[config.mk]
export PLATFORM = ihp-sg13g2
export DESIGN_NAME = reg_dump_streamer
export DESIGN_NICKNAME = d
export VERILOG_FILES = /design/src/rtl/reg_dump_streamer.sv
export SDC_FILE = /design/constraint.sdc
export NUM_CORES = 1
export LEC_CHECK = 0
export BUFFER_PORTS_ARGS = -buffer_cell sg13g2_buf_2
export CORE_MARGIN = 22
export CORE_UTILIZATION = 55
export CTS_CLUSTER_SIZE = 6
export DETAILED_ROUTE_END_ITERATION = 10
export HOLD_SLACK_MARGIN = 0.02
export PLACE_DENSITY = 0.82
export SLEW_MARGIN = 25
export SYNTH_ARGS = -nofsm -noshare
export SYNTH_HDL_FRONTEND = slang
export SYNTH_SLANG_ARGS = --single-unit
[constraint.sdc]
create_clock -name clk -period 3 [get_ports clk]
set_input_delay 0.45 -clock clk [delete_from_list [all_inputs] [get_ports clk]]
set_output_delay 0.45 -clock clk [all_outputs]
set_load 0.02 [all_outputs]
[src/rtl/reg_dump_streamer.sv]
// reg_dump_streamer
// Snapshots the flat register-file dump bus when start is accepted, then
// streams the snapshot out one register per valid/ready transfer. The sink
// therefore sees one coherent register state, even while the pipeline keeps
// running.
// Optional build macro: REG_DUMP_STREAMER_CSUM_EN adds a trailing word with
// out_idx = NREGS that carries the XOR of all snapshot words.
module reg_dump_streamer #(
  parameter int NREGS = 32,
  parameter int XLEN  = 32,
  parameter int IW    = $clog2(NREGS) + 1
) (
  input  logic                  clk,
  input  logic                  rst,
  input  logic [NREGS*XLEN-1:0] reg_dump,
  input  logic                  start,
  output logic                  busy,
  output logic                  out_valid,
  input  logic                  out_ready,
  output logic [XLEN-1:0]       out_data,
  output logic [IW-1:0]         out_idx,
  output logic                  out_last,
  output logic                  done
);

  localparam int AW = $clog2(NREGS);

`ifdef REG_DUMP_STREAMER_CSUM_EN
  // The checksum word is the final word of the stream.
  localparam logic [IW-1:0] CSUM_IDX = IW'(NREGS);
  localparam logic [IW-1:0] LAST_IDX = CSUM_IDX;
`else
  localparam logic [IW-1:0] LAST_IDX = IW'(NREGS - 1);
`endif

  typedef enum logic {
    S_IDLE,
    S_SEND
  } state_e;

  state_e          state_q, state_d;
  logic            busy_q, busy_d;
  logic            out_valid_q, out_valid_d;
  logic [XLEN-1:0] out_data_q, out_data_d;
  logic [IW-1:0]   out_idx_q, out_idx_d;
  logic            out_last_q, out_last_d;
  logic            done_q, done_d;
  logic            snap_en;
  logic [IW-1:0]   idx_nxt;
  logic [XLEN-1:0] word_nxt;

  logic [XLEN-1:0] shadow_q [NREGS];

  // Capture the whole dump on the accepting edge; it is only read while streaming.
  // NOTE: the snapshot array carries no reset; every word is written before it is read.
  always_ff @(posedge clk) begin
    if (snap_en) begin
      for (int i = 0; i < NREGS; i++) begin
        shadow_q[i] <= reg_dump[XLEN*i +: XLEN];
      end
    end
  end

`ifdef REG_DUMP_STREAMER_CSUM_EN
  logic [XLEN-1:0] csum;

  // XOR-reduce the snapshot to produce the trailing checksum word.
  always_comb begin
    csum = '0;
    for (int i = 0; i < NREGS; i++) begin
      csum = csum ^ shadow_q[i];
    end
  end

  // Select the word that follows the current one: a register or the checksum.
  always_comb begin
    idx_nxt  = out_idx_q + IW'(1);
    word_nxt = (idx_nxt == CSUM_IDX) ? csum : shadow_q[idx_nxt[AW-1:0]];
  end
`else
  // Select the register that follows the current one.
  always_comb begin
    idx_nxt  = out_idx_q + IW'(1);
    word_nxt = shadow_q[idx_nxt[AW-1:0]];
  end
`endif

  // Next-state and next-output logic. Outputs hold unless a start or transfer changes them.
  // NOTE: every signal assigned here gets a default first, so no latch is inferred.
  always_comb begin
    state_d     = state_q;
    busy_d      = busy_q;
    out_valid_d = out_valid_q;
    out_data_d  = out_data_q;
    out_idx_d   = out_idx_q;
    out_last_d  = out_last_q;
    done_d      = 1'b0;
    snap_en     = 1'b0;
    unique case (state_q)
      S_IDLE: begin
        if (start) begin
          // Word 0 is loaded straight from the bus; it equals the value being snapshotted.
          snap_en     = 1'b1;
          state_d     = S_SEND;
          busy_d      = 1'b1;
          out_valid_d = 1'b1;
          out_idx_d   = '0;
          out_data_d  = reg_dump[XLEN-1:0];
          out_last_d  = (LAST_IDX == '0);
        end
      end
      S_SEND: begin
        if (out_valid_q && out_ready) begin
          if (out_idx_q == LAST_IDX) begin
            state_d     = S_IDLE;
            busy_d      = 1'b0;
            out_valid_d = 1'b0;
            out_last_d  = 1'b0;
            done_d      = 1'b1;
          end else begin
            out_idx_d  = idx_nxt;
            out_data_d = word_nxt;
            out_last_d = (idx_nxt == LAST_IDX);
          end
        end
      end
      default: state_d = S_IDLE;
    endcase
  end

  // FSM state and registered outputs, with synchronous active-high reset.
  // NOTE: sequential state uses non-blocking assignments only.
  always_ff @(posedge clk) begin
    if (rst) begin
      state_q     <= S_IDLE;
      busy_q      <= 1'b0;
      out_valid_q <= 1'b0;
      out_data_q  <= '0;
      out_idx_q   <= '0;
      out_last_q  <= 1'b0;
      done_q      <= 1'b0;
    end else begin
      state_q     <= state_d;
      busy_q      <= busy_d;
      out_valid_q <= out_valid_d;
      out_data_q  <= out_data_d;
      out_idx_q   <= out_idx_d;
      out_last_q  <= out_last_d;
      done_q      <= done_d;
    end
  end

  assign busy      = busy_q;
  assign out_valid = out_valid_q;
  assign out_data  = out_data_q;
  assign out_idx   = out_idx_q;
  assign out_last  = out_last_q;
  assign done      = done_q;

endmodule
==> implementation parameters <==
Parameter                              Value

Setup path
  Cell repeated most along the worst path    sg13g2_buf_1
  Capturing element type of the critical path    flop
  Kind of critical path    reg -> reg
  List of cells traversed by the critical path    and3_1 -> xnor2_1 -> buf_4 -> buf_1 -> buf_1 -> mux2_1 -> a221oi_1 -> a21oi_2
  Worst path arrival time    2.76 ns
  Max stage delay on crit path    0.42 ns
  Highest net fanout along the worst path    8
  Element type at the critical path start    flop
  Buffers and inverters on the worst path    3
  Req. time, crit path    3.27 ns
  Worst-path cell with the longest stage delay    sg13g2_a221oi_1
  CP top delay family    buffers and inverters

Logic synthesis
  Total standard cell area after synthesis    0.0886 mm2
  Syn. warnings    1
  Count of different cell masters after synthesis    33
  Count of state elements after synthesis    1066
  Cells after Synth    2992
  Per-instance average area after synthesis    29.6 um2
  Fraction of the yosys area taken by sequential cells    59.0%

CTS
  Clock transition at the register clock pins on the worst setup and hold paths after CTS    0.02 ns
  Number of buffers on the longest clock path    4
  Number of setup buffers added after CTS    0
  Post_cts resized    0
  CTS root buffer    sg13g2_buf_16
  Clock Sinks    1066
  Later-pin clock latency in the skew report    0.42 ns
  Clock tree from TritonCTS    built
  Max H-tree Level    5
  CTS Buf Count    227
  Hold-fix buffer count after cts    0

Die
  Tap cells    0
  Effective utilization at floorplan    55.7%
  Standard-cell row count    105
  Total die area    0.198 mm2
  Die outline width    445 um
  Ports    1070
  Die Y    445 um
  Core Area    0.159 mm2

Finish
  Number of nets in the finished design    6476
  Number of diodes added for antenna fixing    0
  Fill count    6026
  Layout cell share with drive strength beyond 1    25.1%
  Number of standard cells in the layout, taps in and fillers out    5461
  Relative area change from synthesis to final layout    31.3%

Timing
  Period utilisation layout    83.0%
  Largest clock skew in the final design    0.0169 ns
  Maximum clock frequency    0.402 GHz
  Pins over their fanout limit    1
  Headroom to the max-slew limit    79.9%
  Tmin final    2.49 ns
  Pins Over Slew Limit    0
  RSZ-0062 raised after global routing    false
  Sum of negative setup slack    0 ns
  Final setup violation count    0
  Slew at the pin with the worst max-slew slack    0.504 ns
  Hold Violations, Final    0

Detailed routing
  Metal2 wire length    126 mm
  Count of unresolved DRC violations after routing    0
  Vias after detailed routing    33100
  Detail Route Antenna Nets    0
  Total wirelength of the detailed-routed design    247 mm
  Metal4 layer wire length in the routed design    8.97 mm
  Routed length on Metal3    111 mm
  Detailed router's first-iteration violation count    2329
  Routed length per placed instance    45.2 um
  Avg Vias per Cell    6.06
  Drt pass-1 iters    5

Global route
  Antenna violations before repair    0
  Final global-route overflow total    0
  GRT Resource Usage Total    15.5%
  Global-route wire length before repair    330 mm
  Largest net degree at the start of global routing    17
  Via count of the first global-routing pass    35300

Job
  Max-cap violations    0

Power
  Power per standard cell area    366 mW/mm2
  Highest ir drop seen on vdd    7.52 mV
  Leakage dissipation    3730 nW

Placement
  Sum of net half-perimeters after detailed placement    204 mm
  Routability Congestion    0.650
  # placed instances    5219
  # port buffers    1069

Status
  Violations in the final reports    max-fanout violations
  Run status    finished, violations left

Hold path
  Kind of path behind the tightest hold check    in -> reg
## per-stage QoR
step           hold slack, ns  setup WS [ns]  area (um2)  util [%]  power [mW]
2_1_floorplan           0.298           1.54       96300         -        24.4
3_3_place_gp            0.289          0.515      105000      66.2        25.8
3_5_place_dp            0.302          0.462      105000      66.2        25.9
4_1_cts                 0.112          0.444      116000      73.1        42.5
5_1_grt                 0.119          0.282      116000      73.1        43.4
6_report                0.222          0.510      116000      73.1        42.6
## sequential cells by signal (all words and copies together), names as in the netlist
name,cells
shadow_q,1024
out_data,32
out_idx,6
done,1
out_last,1
out_valid,1
state_q,1
## cells by family after synthesis
family          synth area share, %
compound gates                 2.47
xor+xnor                     0.0820
buf+inv                        3.60
flops                          59.0
mux                            33.8
other cells                 0.00820
simple gates                   1.05
## cell usage after synthesis (all sizes together)
| cell | count | area (um2) |
|---|---|---|
| tiehi | 1 | 7.26 |
| a21o | 1 | 12.7 |
| nand3b | 1 | 12.7 |
| a22oi | 5 | 54.2 |
| a21oi | 76 | 853 |
| nand2 | 72 | 530 |
| nor2 | 15 | 120 |
| o21ai | 41 | 372 |
| xnor2 | 5 | 72.6 |
| nor3 | 3 | 27.2 |
| nor2b | 3 | 27.2 |
| inv | 9 | 56.2 |
| nand3 | 8 | 72.6 |
| buf | 239 | 3130 |
| or3 | 1 | 12.7 |
| and2 | 7 | 63.5 |
| dfrbpq | 1066 | 52200 |
| mux4 | 253 | 9640 |
| or2 | 1 | 9.07 |
| and3 | 1 | 12.7 |
| a221oi | 62 | 900 |
| mux2 | 1119 | 20300 |
| nor4 | 3 | 43.5 |
## placed cells by master (no fill, tap or decap), drive strengths merged, types with 5 or more instances in the layout
master,count
a21oi,76
a221oi,62
a22oi,5
and2,7
buf,1642
dfrbpq,1066
inv,10
mux2,1119
mux4,253
nand2,72
nand3,8
nor2,15
o21ai,41
tiehi,1066
xnor2,5
## worst register-to-register path: cells and delay by family (launching register included)
family | cells | stage delay, ns
xor+xnor | 1 | 0.29
compound gates | 2 | 0.55
mux | 1 | 0.25
buf+inv | 3 | 0.78
flops | 1 | 0.28
simple gates | 1 | 0.22
## metal layers
metal	track usage [%]	part of all wire (%)	up-vias
Metal1	-	-	16300
Metal2	37.1	51	15900
Metal3	25.4	45	904
Metal4	0.689	3.6	12
Metal5	0.127	0.24	-
## report_power, final
group / switching [mW] / internal (mW) / total (mW)
sequential: 0.837 / 21.4 / 22.3
combinational: 1.50 / 2.09 / 3.60
clock: 5.03 / 11.7 / 16.7
## path summary, 6_finish.rpt
check                start                to  slack (ns)  cells past startpoint
max             out_idx[2]      out_data[19]        0.51                      8
min          reg_dump[859]  shadow_q[26][27]        0.22                      2
max reg2reg     out_idx[2]      out_data[19]        0.51                      8
min reg2reg       out_last          out_last        0.31                      2
## layout make-up
type                            instances  area (um2)  area share, %
Multi-Input combinational cell       1677       33100           28.5
Sequential cell                      1066       52200           44.9
Timing Repair Buffer                 1401       12200           10.5
Clock buffer                          241       10900           9.40
Inverter                                9        56.2         0.0484
Clock inverter                          1        7.26        0.00624
Tie cell                             1066        7740           6.65
Note: power is estimated with default switching activity, not from simulation.
